===== config.mk =====
export PLATFORM = ihp-sg13g2
export DESIGN_NAME = seg_scan_mux
export DESIGN_NICKNAME = d
export VERILOG_FILES = /design/src/rtl/seg_scan_mux.sv
export SDC_FILE = /design/constraint.sdc
export NUM_CORES = 1
export LEC_CHECK = 0
export BUFFER_PORTS_ARGS = -buffer_cell sg13g2_buf_2
export CAP_MARGIN = 0
export CORE_ASPECT_RATIO = 0.75
export CORE_MARGIN = 20
export CORE_UTILIZATION = 43
export CTS_BUF_LIST = sg13g2_buf_8
export DETAILED_ROUTE_END_ITERATION = 10
export PLACE_DENSITY = 0.73
export SLEW_MARGIN = 20
export SYNTH_ARGS = -nofsm -noshare
export SYNTH_HDL_FRONTEND = slang
export SYNTH_SLANG_ARGS = --single-unit

===== constraint.sdc =====
create_clock -name clock -period 2.73 [get_ports clock]
set_input_delay 0.6825 -clock clock [delete_from_list [all_inputs] [get_ports clock]]
set_output_delay 0.6825 -clock clock [all_outputs]
set_load 0.02 [all_outputs]

===== src/rtl/seg_scan_mux.sv =====
// Multiplexed 7-segment scanner with double-buffered digit data committed only at frame boundaries.
// Optional leading-zero blanking is enabled by defining SEG_LZ_SUPPRESS_EN.
module seg_scan_mux #(
  parameter int unsigned NUM_DIGITS  = 8,
  parameter int unsigned REFRESH_DIV = 100000,
  parameter int          ACTIVE_LOW  = 1
) (
  input  logic                      clock,
  input  logic                      reset,
  input  logic [4*NUM_DIGITS-1:0]   digits_i,
  input  logic [NUM_DIGITS-1:0]     dp_i,
  input  logic                      load_i,
  input  logic                      blank_i,
  output logic                      pending_o,
  output logic                      frame_o,
  output logic [NUM_DIGITS-1:0]     anode_o,
  output logic [6:0]                cathode_o,
  output logic                      dp_o
);

  localparam int unsigned CW = (REFRESH_DIV > 1) ? $clog2(REFRESH_DIV) : 1;
  localparam int unsigned IW = $clog2(NUM_DIGITS);
  localparam logic [CW-1:0] CNT_LAST = CW'(REFRESH_DIV - 1);
  localparam logic [IW-1:0] IDX_LAST = IW'(NUM_DIGITS - 1);
  localparam logic INV = (ACTIVE_LOW != 0);

  logic [CW-1:0]                cnt;
  logic [IW-1:0]                idx;
  logic                         tick_last;
  logic                         wrap;

  logic [NUM_DIGITS-1:0][3:0]   act_dig;
  logic [NUM_DIGITS-1:0][3:0]   stg_dig;
  logic [NUM_DIGITS-1:0]        act_dp;
  logic [NUM_DIGITS-1:0]        stg_dp;
  logic                         pending;

  logic [3:0]                   cur_nib;
  logic                         cur_dp;
  logic                         dark;
  logic [NUM_DIGITS-1:0]        sel_hot;

  function automatic logic [6:0] hex7(input logic [3:0] v);
    logic [6:0] s;
    case (v)
      4'h0: s = 7'h3F;
      4'h1: s = 7'h06;
      4'h2: s = 7'h5B;
      4'h3: s = 7'h4F;
      4'h4: s = 7'h66;
      4'h5: s = 7'h6D;
      4'h6: s = 7'h7D;
      4'h7: s = 7'h07;
      4'h8: s = 7'h7F;
      4'h9: s = 7'h6F;
      4'hA: s = 7'h77;
      4'hB: s = 7'h7C;
      4'hC: s = 7'h39;
      4'hD: s = 7'h5E;
      4'hE: s = 7'h79;
      default: s = 7'h71;
    endcase
    return s;
  endfunction

  assign tick_last = (cnt == CNT_LAST);
  assign wrap      = tick_last && (idx == IDX_LAST);
  assign pending_o = pending;

  always_ff @(posedge clock) begin
    if (reset) begin
      cnt <= '0;
      idx <= '0;
    end else if (tick_last) begin
      cnt <= '0;
      idx <= (idx == IDX_LAST) ? '0 : idx + 1'b1;
    end else begin
      cnt <= cnt + 1'b1;
    end
  end

  // Commit uses the pending flag from before this edge, so a load landing on
  // the wrap cycle itself waits for the following frame.
  always_ff @(posedge clock) begin
    if (reset) begin
      act_dig <= '0;
      act_dp  <= '0;
      stg_dig <= '0;
      stg_dp  <= '0;
      pending <= 1'b0;
    end else begin
      if (wrap && pending) begin
        act_dig <= stg_dig;
        act_dp  <= stg_dp;
        pending <= 1'b0;
      end
      if (load_i) begin
        stg_dig <= digits_i;
        stg_dp  <= dp_i;
        pending <= 1'b1;
      end
    end
  end

`ifdef SEG_LZ_SUPPRESS_EN
  logic [NUM_DIGITS-1:0] lz_dark;
  logic                  lead;

  always_comb begin
    lz_dark = '0;
    lead    = 1'b1;
    for (int unsigned k = NUM_DIGITS - 1; k > 0; k--) begin
      lead       = lead & (act_dig[k] == 4'h0) & ~act_dp[k];
      lz_dark[k] = lead;
    end
  end

  always_comb begin
    cur_nib = act_dig[idx];
    cur_dp  = act_dp[idx];
    dark    = blank_i | lz_dark[idx];
    sel_hot = {{(NUM_DIGITS-1){1'b0}}, 1'b1} << idx;
  end
`else
  always_comb begin
    cur_nib = act_dig[idx];
    cur_dp  = act_dp[idx];
    dark    = blank_i;
    sel_hot = {{(NUM_DIGITS-1){1'b0}}, 1'b1} << idx;
  end
`endif

  always_ff @(posedge clock) begin
    if (reset) begin
      anode_o   <= {NUM_DIGITS{INV}};
      cathode_o <= {7{INV}};
      dp_o      <= INV;
      frame_o   <= 1'b0;
    end else begin
      frame_o <= (cnt == '0) && (idx == '0);
      if (dark) begin
        anode_o   <= {NUM_DIGITS{INV}};
        cathode_o <= {7{INV}};
        dp_o      <= INV;
      end else begin
        anode_o   <= sel_hot ^ {NUM_DIGITS{INV}};
        cathode_o <= hex7(cur_nib) ^ {7{INV}};
        dp_o      <= cur_dp ^ INV;
      end
    end
  end

endmodule


==> impl_metrics.env, run 1 <==
export IMPL_top_level_ports=62
export IMPL_gr_total_overflow=0
export IMPL_place_inst=775
export IMPL_end_kind="flip-flop"
export IMPL_rsz0062_at_grt="no"
export IMPL_ys_flop_type="dfrbpq_1"
export IMPL_path_class="reg2reg"
export IMPL_setup_tns_final_ns=0
export IMPL_cp_slowest_stage_delay_ns=0.31
export IMPL_wirelength_um=18300
export IMPL_nets=870
export IMPL_crit_chain="and4_1 -> nand2_1 -> nor3_2 -> and3_1 -> buf_1 -> buf_1 -> nand2_1 -> a21oi_1"
export IMPL_postCtsSetupBuffers=0
export IMPL_cts_resized=0
export IMPL_min_period_over_period=0.6731
export IMPL_slew_violations=0
export IMPL_period_minus_slack_ns=1.838
export IMPL_ys_seq_area_frac=0.5537
export IMPL_synth_most_common_cell="nand2_1"
export IMPL_hold_buffers=0
export IMPL_clk_latency_ns=0.30
export IMPL_grt_antenna_before_repair=0
export IMPL_cts_sinks=118
export IMPL_crit_arrival_ns=2.00
export IMPL_grt_pass1_vias=4922
export IMPL_clock_path_buffers=3
export IMPL_yosys_area_top_type_share=0.5537
export IMPL_cts_tree="done"
export IMPL_fmax_mhz=544.2
export IMPL_cp_start_kind="flip-flop"
export IMPL_yosys_top_cells_count="140 x nand2_1, 118 x dfrbpq_1, 91 x a21oi_1, 42 x nand2b_1, 33 x nor2_1"
export IMPL_numCtsBuffers=49
export IMPL_hold_viol=0
export IMPL_synth_cell_type_count=35
export IMPL_area_growth_pct=22.05
export IMPL_ant_nets=0
export IMPL_yosysTopAreaCell="dfrbpq_1"
export IMPL_setup_violations=0
export IMPL_drv_fanout=1
export IMPL_vdd_drop_max_v=0.005350
export IMPL_die_height_um=174.9
export IMPL_synth_area_um2=10440
export IMPL_power_mw=4.435
export IMPL_finalInstanceArea_um2=12740
export IMPL_critical_path_required_ns=2.89
export IMPL_die_area_um2=38470
export IMPL_stdcell_count=834
export IMPL_clock_skew_ns=0.006626
export IMPL_drcViolationCount=0
export IMPL_gp_congestion=0.5334
export IMPL_root_buffer="buf_8"
export IMPL_fp_row_count=34
export IMPL_outcome="finished, violations left"
export IMPL_portBuffers=61
export IMPL_synth_area_top_cells="dfrbpq_1 55%, nand2_1 9.7%, a21oi_1 7.9%, nand2b_1 3.6%, mux2_1 2.4%"
export IMPL_grt_usage=0.06613
export IMPL_dr_total_vias=4462
export IMPL_synthesis_instances=597
export IMPL_drtIter0Drc=138
export IMPL_grt_pass1_wl_um=30340
export IMPL_antenna_cells=0
export IMPL_drt_pass1_iter_count=4
export IMPL_relSlewSlack=0.8425
export IMPL_taps=0
export IMPL_start_util=0.4525
export IMPL_grt_max_degree=17
export IMPL_crit_fanout=8
export IMPL_nFillCells=1303
export IMPL_clk_pin_slew_ns=0.02
export IMPL_place_area_um2=11530
export IMPL_drv_cap=0
export IMPL_hold_path_class="reg2reg"
export IMPL_critPathSlowestCell="and3_1"
export IMPL_worst_slew_pin_slew_ns=0.3949
export IMPL_failed_checks="fanout limit"
export IMPL_ys_ff_latch=118
export IMPL_syn_area_per_cell_um2=17.49
export IMPL_coreArea_um2=23070
export IMPL_drive_gt1_frac=0.1403
export IMPL_cellLeakagePower_nw=707.1
export IMPL_wl_per_cell_um=21.94
export IMPL_htreeDepth=5
export IMPL_post_dp_hpwl_um=13910
export IMPL_p_per_area_nw_per_um2=348.1
export IMPL_routed_via_density=5.350
export IMPL_fin_util=0.5523
export IMPL_yosysWarnings=1
export IMPL_die_x_um=219.9
state kept, by name, indices dropped and copies added, names as in the netlist:
signal and cells:
act_dig 32, stg_dig 32, cnt 17, act_dp 8, anode_o 8, stg_dp 8
cathode_o 7, idx 3, dp_o 1, frame_o 1, pending_o 1
power by group:
group          switching [mW]  internal (mW)
combinational          0.0724         0.0495
clock                   0.613           1.32
sequential             0.0157           2.36
path summary, 6_finish.rpt:
| path | from | to | slack, ns | cells after the start |
|---|---|---|---|---|
| min reg2reg | act_dig[25] | act_dig[25] | 0.29 | 2 |
| max | cnt[0] | act_dig[21] | 0.89 | 8 |
| min | act_dig[25] | act_dig[25] | 0.29 | 2 |
| max reg2reg | cnt[0] | act_dig[21] | 0.89 | 8 |
layer usage:
metal	GRT usage	up-vias	wire [µm]	share of wire
Metal1	-	2434	-	-
Metal5	0	-	2	0.00011
Metal2	0.1549	1972	9259	0.51
Metal4	0	2	266	0.015
Metal3	0.1138	54	8766	0.48
per-stage QoR:
step	setup WS, ns	hold slack [ns]
after floorplan	1.419	0.2709
after global placement	0.9836	0.2825
after detailed placement	0.9227	0.2858
after CTS	0.8991	0.2925
after global routing	0.7234	0.3105
final	0.8924	0.2913
logic make-up after synthesis:
| group | synth area share |
|---|---|
| other | 0.0006952 |
| flip-flops | 0.5537 |
| AO/OA/AOI/OAI | 0.1098 |
| XOR/XNOR | 0.02642 |
| AND/OR/NAND/NOR | 0.2136 |
| buffers and inverters | 0.06413 |
| multiplexers | 0.03163 |
area by class of cell:
| class | count | area (µm²) | area share |
|---|---|---|---|
| Clock buffer | 49 | 1156 | 0.09070 |
| Clock inverter | 10 | 54.43 | 0.004272 |
| Inverter | 6 | 32.66 | 0.002563 |
| Multi-Input combinational cell | 427 | 3983 | 0.3125 |
| Sequential cell | 118 | 5781 | 0.4537 |
| Tie cell | 118 | 856.4 | 0.06721 |
| Timing Repair Buffer | 106 | 880.0 | 0.06906 |
layout by cell type (no fill, tap or decap):
master | synthesis | layout
nand2_1 | 140 | 140
dfrbpq_1 | 118 | 118
tiehi | 1 | 118
a21oi_1 | 91 | 91
buf_2 | 4 | 61
buf_8 | 7 | 49
buf_1 | 25 | 45
nand2b_1 | 42 | 42
nor2_1 | 33 | 33
o21ai_1 | 17 | 17
inv_1 | 6 | 16
mux2_1 | 14 | 14
nand3_1 | 10 | 10
xor2_1 | 10 | 10
xnor2_1 | 9 | 9
nor3_1 | 8 | 8
nor4_1 | 7 | 7
nand3b_1 | 6 | 6
nand4_1 | 5 | 5
and2_1 | 4 | 4
or2_1 | 4 | 4
a221oi_1 | 4 | 4
a21o_1 | 4 | 4
a22oi_1 | 4 | 4
nor3_2 | 2 | 2
and3_1 | 2 | 2
nand2_2 | 2 | 2
or3_1 | 2 | 2
nor2_2 | 2 | 2
mux4_1 | 2 | 2
and4_1 | 1 | 1
nor2b_1 | 1 | 1
a21oi_2 | 1 | 1
worst max-delay path: cells and delay by family, from the launching register on:
kind	cells	cell delay [ns]
AND/OR/NAND/NOR	5	0.98
AO/OA/AOI/OAI	1	0.09
flip-flops	1	0.24
buffers and inverters	2	0.40
(Power assumes the default switching activity.)
==> inputs of run 2 (changes only) <==
--- a/config.mk
+++ b/config.mk
@@ -12,7 +12,7 @@
 export CORE_UTILIZATION = 43
 export CTS_BUF_LIST = sg13g2_buf_8
 export DETAILED_ROUTE_END_ITERATION = 10
-export PLACE_DENSITY = 0.73
+export PLACE_DENSITY = 0.75
 export SLEW_MARGIN = 20
 export SYNTH_ARGS = -nofsm -noshare
 export SYNTH_HDL_FRONTEND = slang
==> constraint.sdc (replaced) <==
create_clock -name clock -period 1.64 [get_ports clock]
set_input_delay 0.41 -clock clock [delete_from_list [all_inputs] [get_ports clock]]
set_output_delay 0.41 -clock clock [all_outputs]
set_load 0.02 [all_outputs]
==> run 2 against run 1 <==
The flow still finishes with violations (fanout limit); via count is 0.22% higher; critical path depth up 1; hold slack lost 0.0049 ns; final area increased by 1.6%; final cell count increased by 2.8%; power up 66%; largest power group unchanged; highest routed layer is now Metal4.
==> impl_metrics.env, run 2 (same netlist as run 1, synthesis figures left out) <==
export IMPL_fmax_mhz=650.5
export IMPL_dpl_worst_slack_ns=0.06586
export IMPL_failed_checks="fanout limit"
export IMPL_cellLeakagePower_nw=704.2
export IMPL_grt_pass1_wl_um=29110
export IMPL_routed_via_density=5.218
export IMPL_numCtsBuffers=49
export IMPL_fin_ws_ns=0.1027
export IMPL_grt_max_degree=17
export IMPL_route_metal4_wl_um=279
export IMPL_coreArea_um2=23070
export IMPL_dr_total_vias=4472
export IMPL_period_minus_slack_ns=1.537
export IMPL_largestRegisters="act_dig: 32 flops, stg_dig: 32 flops, cnt: 17 flops"
export IMPL_dr_wl_metal3_um=8719
export IMPL_grt_antenna_before_repair=0
export IMPL_drcViolationCount=0
export IMPL_seqPwrFrac=0.537
export IMPL_die_height_um=174.9
export IMPL_outcome="finished, violations left"
export IMPL_drive_gt1_frac=0.1529
export IMPL_worst_slew_pin_slew_ns=0.3014
export IMPL_gr_total_overflow=0
export IMPL_crit_arrival_ns=1.71
export IMPL_clk_latency_ns=0.30
export IMPL_metal2_length_um=9063
export IMPL_p_comb_frac=0.028
export IMPL_start_util=0.4525
export IMPL_p_int_mw=6.217
export IMPL_min_period_over_period=0.9374
export IMPL_nets=893
export IMPL_rsz0062_at_grt="no"
export IMPL_grt_pass1_vias=4820
export IMPL_portBuffers=61
export IMPL_drv_cap=0
export IMPL_root_buffer="buf_8"
export IMPL_clk_pin_slew_ns=0.02
export IMPL_cts_sinks=118
export IMPL_die_x_um=219.9
export IMPL_cts_tree="done"
export IMPL_die_area_um2=38470
export IMPL_p_per_area_nw_per_um2=569.3
export IMPL_clock_skew_ns=0.006518
export IMPL_layout_common_cells="140 x nand2_1, 118 x dfrbpq_1, 118 x tiehi"
export IMPL_fin_hold_ws_ns=0.2864
export IMPL_crit_fanout=8
export IMPL_vdd_drop_max_v=0.01334
export IMPL_final_common_cell="nand2_1"
export IMPL_drtIter0Drc=197
export IMPL_wirelength_um=18060
export IMPL_hold_viol=0
export IMPL_p_clk_frac=0.435
export IMPL_hold_path_class="in2reg"
export IMPL_wl_per_cell_um=21.08
export IMPL_htreeDepth=5
export IMPL_cp_start_kind="flip-flop"
export IMPL_relSlewSlack=0.8798
export IMPL_post_dp_hpwl_um=13570
export IMPL_gp_congestion=0.5168
export IMPL_end_kind="flip-flop"
export IMPL_critical_path_required_ns=1.81
export IMPL_grt_usage=0.06439
export IMPL_hold_buffers=0
export IMPL_path_class="reg2reg"
export IMPL_fp_row_count=34
export IMPL_drv_fanout=1
export IMPL_setup_violations=0
export IMPL_switchingPower_mw=1.151
export IMPL_clock_path_buffers=3
export IMPL_taps=0
export IMPL_sw_frac_of_total=0.1562
export IMPL_antenna_cells=0
export IMPL_area_growth_pct=23.98
export IMPL_drt_pass1_iter_count=4
export IMPL_top_level_ports=62
export IMPL_setup_tns_final_ns=0
export IMPL_ant_nets=0
export IMPL_slew_violations=0
-- run 2: cell type report --
type	count	area, µm²
tie	118	856.4
fill	1253	10130
sequential	118	5781
clock inverter	10	54.43
timing repair buffer	129	1081
multi-input combinational	427	3983
inverter	6	32.66
clock buffer	49	1156
-- run 2: power by group through the flow --
| stage | logic, mW | registers, mW | clock network [mW] |
|---|---|---|---|
| 2_1_floorplan | 0.123 | 3.99 | 0 |
| 3_3_place_gp | 0.200 | 3.99 | 0 |
| 3_5_place_dp | 0.203 | 3.99 | 0 |
| 4_1_cts | 0.204 | 3.96 | 3.23 |
| 5_1_grt | 0.237 | 3.97 | 3.38 |
| 6_report | 0.206 | 3.96 | 3.20 |
-- run 2: timing repair --
item / 4_1_cts / 5_1_grt
setup buffers: 0 / 5
gates resized for setup: 0 / 1
endpoints found under the setup margin: 0 / 25
-- run 2: per-stage QoR --
stage	power, mW	cell area [µm²]	util	instances
2_1_floorplan	4.110	11290	-	714
3_3_place_gp	4.189	11690	0.5067	793
3_5_place_dp	4.192	11690	0.5067	793
4_1_cts	7.400	12900	0.5591	852
5_1_grt	7.582	12940	0.5610	857
6_report	7.369	12940	0.5610	857
-- run 2: final timing paths --
check	depth (start not counted)	slack [ns]	to	startpoint
max	9	0.10	act_dig[20]	cnt[0]
min	3	0.29	stg_dig[28]	digits_i[28]
max reg2reg	9	0.10	act_dig[20]	cnt[0]
min reg2reg	2	0.29	act_dig[22]	act_dig[22]
-- run 2: worst max-delay path: stages (launching register included) --
cell and delay (ns):
dfrbpq_1 0.24, and4_1 0.24, nand2_1 0.14, nor3_1 0.20
nand3_1 0.13, buf_4 0.12, buf_4 0.10, buf_2 0.12
nand2_1 0.06, a21oi_1 0.06
-- run 2: layer usage --
layer	global-route usage	vias up	share of wire
Metal1	-	2487	-
Metal2	0.1460	1937	0.50
Metal3	0.1145	48	0.48
Metal4	0	0	0.015
Metal5	0	-	0
==> inputs of run 3 (changes only) <==
--- a/config.mk
+++ b/config.mk
@@ -5,14 +5,14 @@
 export SDC_FILE = /design/constraint.sdc
 export NUM_CORES = 1
 export LEC_CHECK = 0
-export BUFFER_PORTS_ARGS = -buffer_cell sg13g2_buf_2
+export BUFFER_PORTS_ARGS = -buffer_cell sg13g2_buf_4
 export CAP_MARGIN = 0
 export CORE_ASPECT_RATIO = 0.75
 export CORE_MARGIN = 20
 export CORE_UTILIZATION = 43
 export CTS_BUF_LIST = sg13g2_buf_8
 export DETAILED_ROUTE_END_ITERATION = 10
-export PLACE_DENSITY = 0.75
+export PLACE_DENSITY = 0.73
 export SLEW_MARGIN = 20
 export SYNTH_ARGS = -nofsm -noshare
 export SYNTH_HDL_FRONTEND = slang
==> constraint.sdc (replaced) <==
create_clock -name clock -period 1.44 [get_ports clock]
set_input_delay 0.36 -clock clock [delete_from_list [all_inputs] [get_ports clock]]
set_output_delay 0.36 -clock clock [all_outputs]
set_load 0.02 [all_outputs]
==> run 3 against run 2 <==
The run still ends with fanout limit unresolved; highest routed layer is now Metal5; power increased by 15%; combinational power increased by 31%; utilization increased by 2.5 points; final area increased by 4.5%; clock-buffer cell count unchanged; sequential share of layout area decreased by 1.9 points; flip-flop and latch count unchanged; critical path depth decreased by 1.
==> impl_metrics.env, run 3 (same netlist as run 1, synthesis figures left out) <==
export IMPL_outcome="finished, violations left"
export IMPL_failed_checks="fanout limit"
export IMPL_coreArea_um2=23070
export IMPL_grt_use_metal3=0.1133
export IMPL_critical_path_buf_inv_count=2
export IMPL_largestRegisters="act_dig: 32 flops, stg_dig: 32 flops, cnt: 17 flops"
export IMPL_hold_viol=0
export IMPL_p_comb_frac=0.032
export IMPL_min_period_over_period=0.9381
export IMPL_root_buffer="buf_8"
export IMPL_p_clk_frac=0.434
export IMPL_cts_tree="done"
export IMPL_die_height_um=174.9
export IMPL_critical_path_required_ns=1.61
export IMPL_grt_max_degree=17
export IMPL_switchingPower_mw=1.330
export IMPL_p_int_mw=7.113
export IMPL_clk_latency_ns=0.30
export IMPL_grt_usage=0.06774
export IMPL_grt_busiest_layer="Metal2"
export IMPL_die_area_um2=38470
export IMPL_stdcell_count=869
export IMPL_ant_nets=0
export IMPL_gp_congestion=0.5414
export IMPL_fmax_mhz=740.3
export IMPL_place_inst=807
export IMPL_period_minus_slack_ns=1.351
export IMPL_drive_gt1_frac=0.1703
export IMPL_relSlewSlack=0.8590
export IMPL_sw_frac_of_total=0.1575
export IMPL_start_util=0.4525
export IMPL_end_kind="flip-flop"
export IMPL_top_level_ports=62
export IMPL_place_area_um2=12230
export IMPL_numCtsBuffers=49
export IMPL_critPathTopFamily="compound AO/OA/AOI/OAI gates"
export IMPL_layout_common_cells="137 x nand2_1, 118 x tiehi, 115 x dfrbpq_1"
export IMPL_clk_pin_slew_ns=0.03
export IMPL_grt_pass1_vias=4982
export IMPL_crit_fanout=7
export IMPL_cp_start_kind="flip-flop"
export IMPL_drv_cap=0
export IMPL_fin_hold_ws_ns=0.2364
export IMPL_setup_violations=0
export IMPL_wirelength_um=19090
export IMPL_area_growth_pct=29.61
export IMPL_path_class="reg2reg"
export IMPL_final_common_cell="nand2_1"
export IMPL_p_per_area_nw_per_um2=623.9
export IMPL_worst_slew_pin_slew_ns=0.3534
export IMPL_portBuffers=61
export IMPL_wl_per_cell_um=21.97
export IMPL_use_metal2=0.1629
export IMPL_dr_total_vias=4675
export IMPL_power_mw=8.443
export IMPL_clock_skew_ns=0.008047
export IMPL_seqPwrFrac=0.534
export IMPL_critPathSlowestCell="dfrbpq_2"
export IMPL_critPathLaunch="idx[2]"
export IMPL_metal4_usage=0
export IMPL_htreeDepth=5
export IMPL_grt_pass1_wl_um=30720
export IMPL_gr_total_overflow=0
export IMPL_drt_pass1_iter_count=4
export IMPL_drv_fanout=1
export IMPL_cellLeakagePower_nw=679.8
export IMPL_grt_antenna_before_repair=0
export IMPL_drcViolationCount=0
export IMPL_routed_via_density=5.380
export IMPL_vdd_drop_max_v=0.01010
export IMPL_cp_slowest_stage_delay_ns=0.23
export IMPL_hold_path_class="in2reg"
export IMPL_r2r_start="idx[2]"
export IMPL_slew_violations=0
export IMPL_clock_path_buffers=3
export IMPL_crit_chain="buf_1 -> mux2_1 -> o21ai_1 -> o21ai_1 -> buf_1 -> a21o_1 -> mux2_1 -> a22oi_1"
export IMPL_crit_arrival_ns=1.52
export IMPL_die_x_um=219.9
export IMPL_taps=0
export IMPL_finalInstanceArea_um2=13530
export IMPL_post_dp_hpwl_um=14490
export IMPL_fp_row_count=34
export IMPL_min_delay_start="reset"
export IMPL_nets=905
export IMPL_cts_sinks=118
export IMPL_antenna_cells=0
export IMPL_drtIter0Drc=165
==> run 3: final cells by class <==
cell class / instances / area [µm²]
flip-flops and latches: 118 / 5786
clock inverters: 10 / 54.43
multi-input cells: 427 / 4017
repair buffers: 141 / 1628
fillers: 1225 / 9540
inverters: 6 / 34.47
tie cells: 118 / 856.4
clock buffers: 49 / 1156
==> run 3: worst paths after layout <==
| path | end | slack (ns) | depth (start not counted) |
|---|---|---|---|
| setup reg to reg | cathode_o[3] | 0.09 | 8 |
| hold reg to reg | act_dp[7] | 0.29 | 2 |
| setup / recovery | cathode_o[3] | 0.09 | 8 |
| hold / removal | cnt[3] | 0.24 | 2 |
==> run 3: worst register-to-register path: stages, from the launching register on <==
cell,delay [ns]
dfrbpq_2,0.23
buf_1,0.12
mux2_1,0.19
o21ai_1,0.11
o21ai_1,0.09
buf_1,0.13
a21o_1,0.14
mux2_1,0.13
a22oi_1,0.09
==> run 3: what timing repair did <==
item                                    in CTS  in global routing
hold buffers                                 0                  0
endpoints found under the setup margin       0                 42
setup buffers                                0                  3
gates resized for setup                      0                 15
==> run 3: per-stage QoR <==
stage	utilization	setup slack (ns)	setup TNS (ns)
2_1_floorplan	-	0.1426	0
3_3_place_gp	0.5300	0.08161	0
6_report	0.5865	0.08916	0
4_1_cts	0.5825	0.02608	0
3_5_place_dp	0.5300	0.02873	0
5_1_grt	0.5865	-0.02688	-0.02896
==> run 3: layer usage <==
| metal | vias up | part of all wire | wire length (µm) |
|---|---|---|---|
| Metal1 | 2509 | - | - |
| Metal2 | 2106 | 0.52 | 9981 |
| Metal3 | 58 | 0.46 | 8792 |
| Metal4 | 2 | 0.015 | 286 |
| Metal5 | - | 0.0016 | 30 |
==> run 3: power groups by stage <==
stage	clock network, mW	logic [mW]	registers, mW
floorplan	0	0.140	4.54
global placement	0	0.258	4.54
detailed placement	0	0.264	4.54
CTS	3.70	0.266	4.51
global route	3.89	0.302	4.51
finish	3.66	0.270	4.51
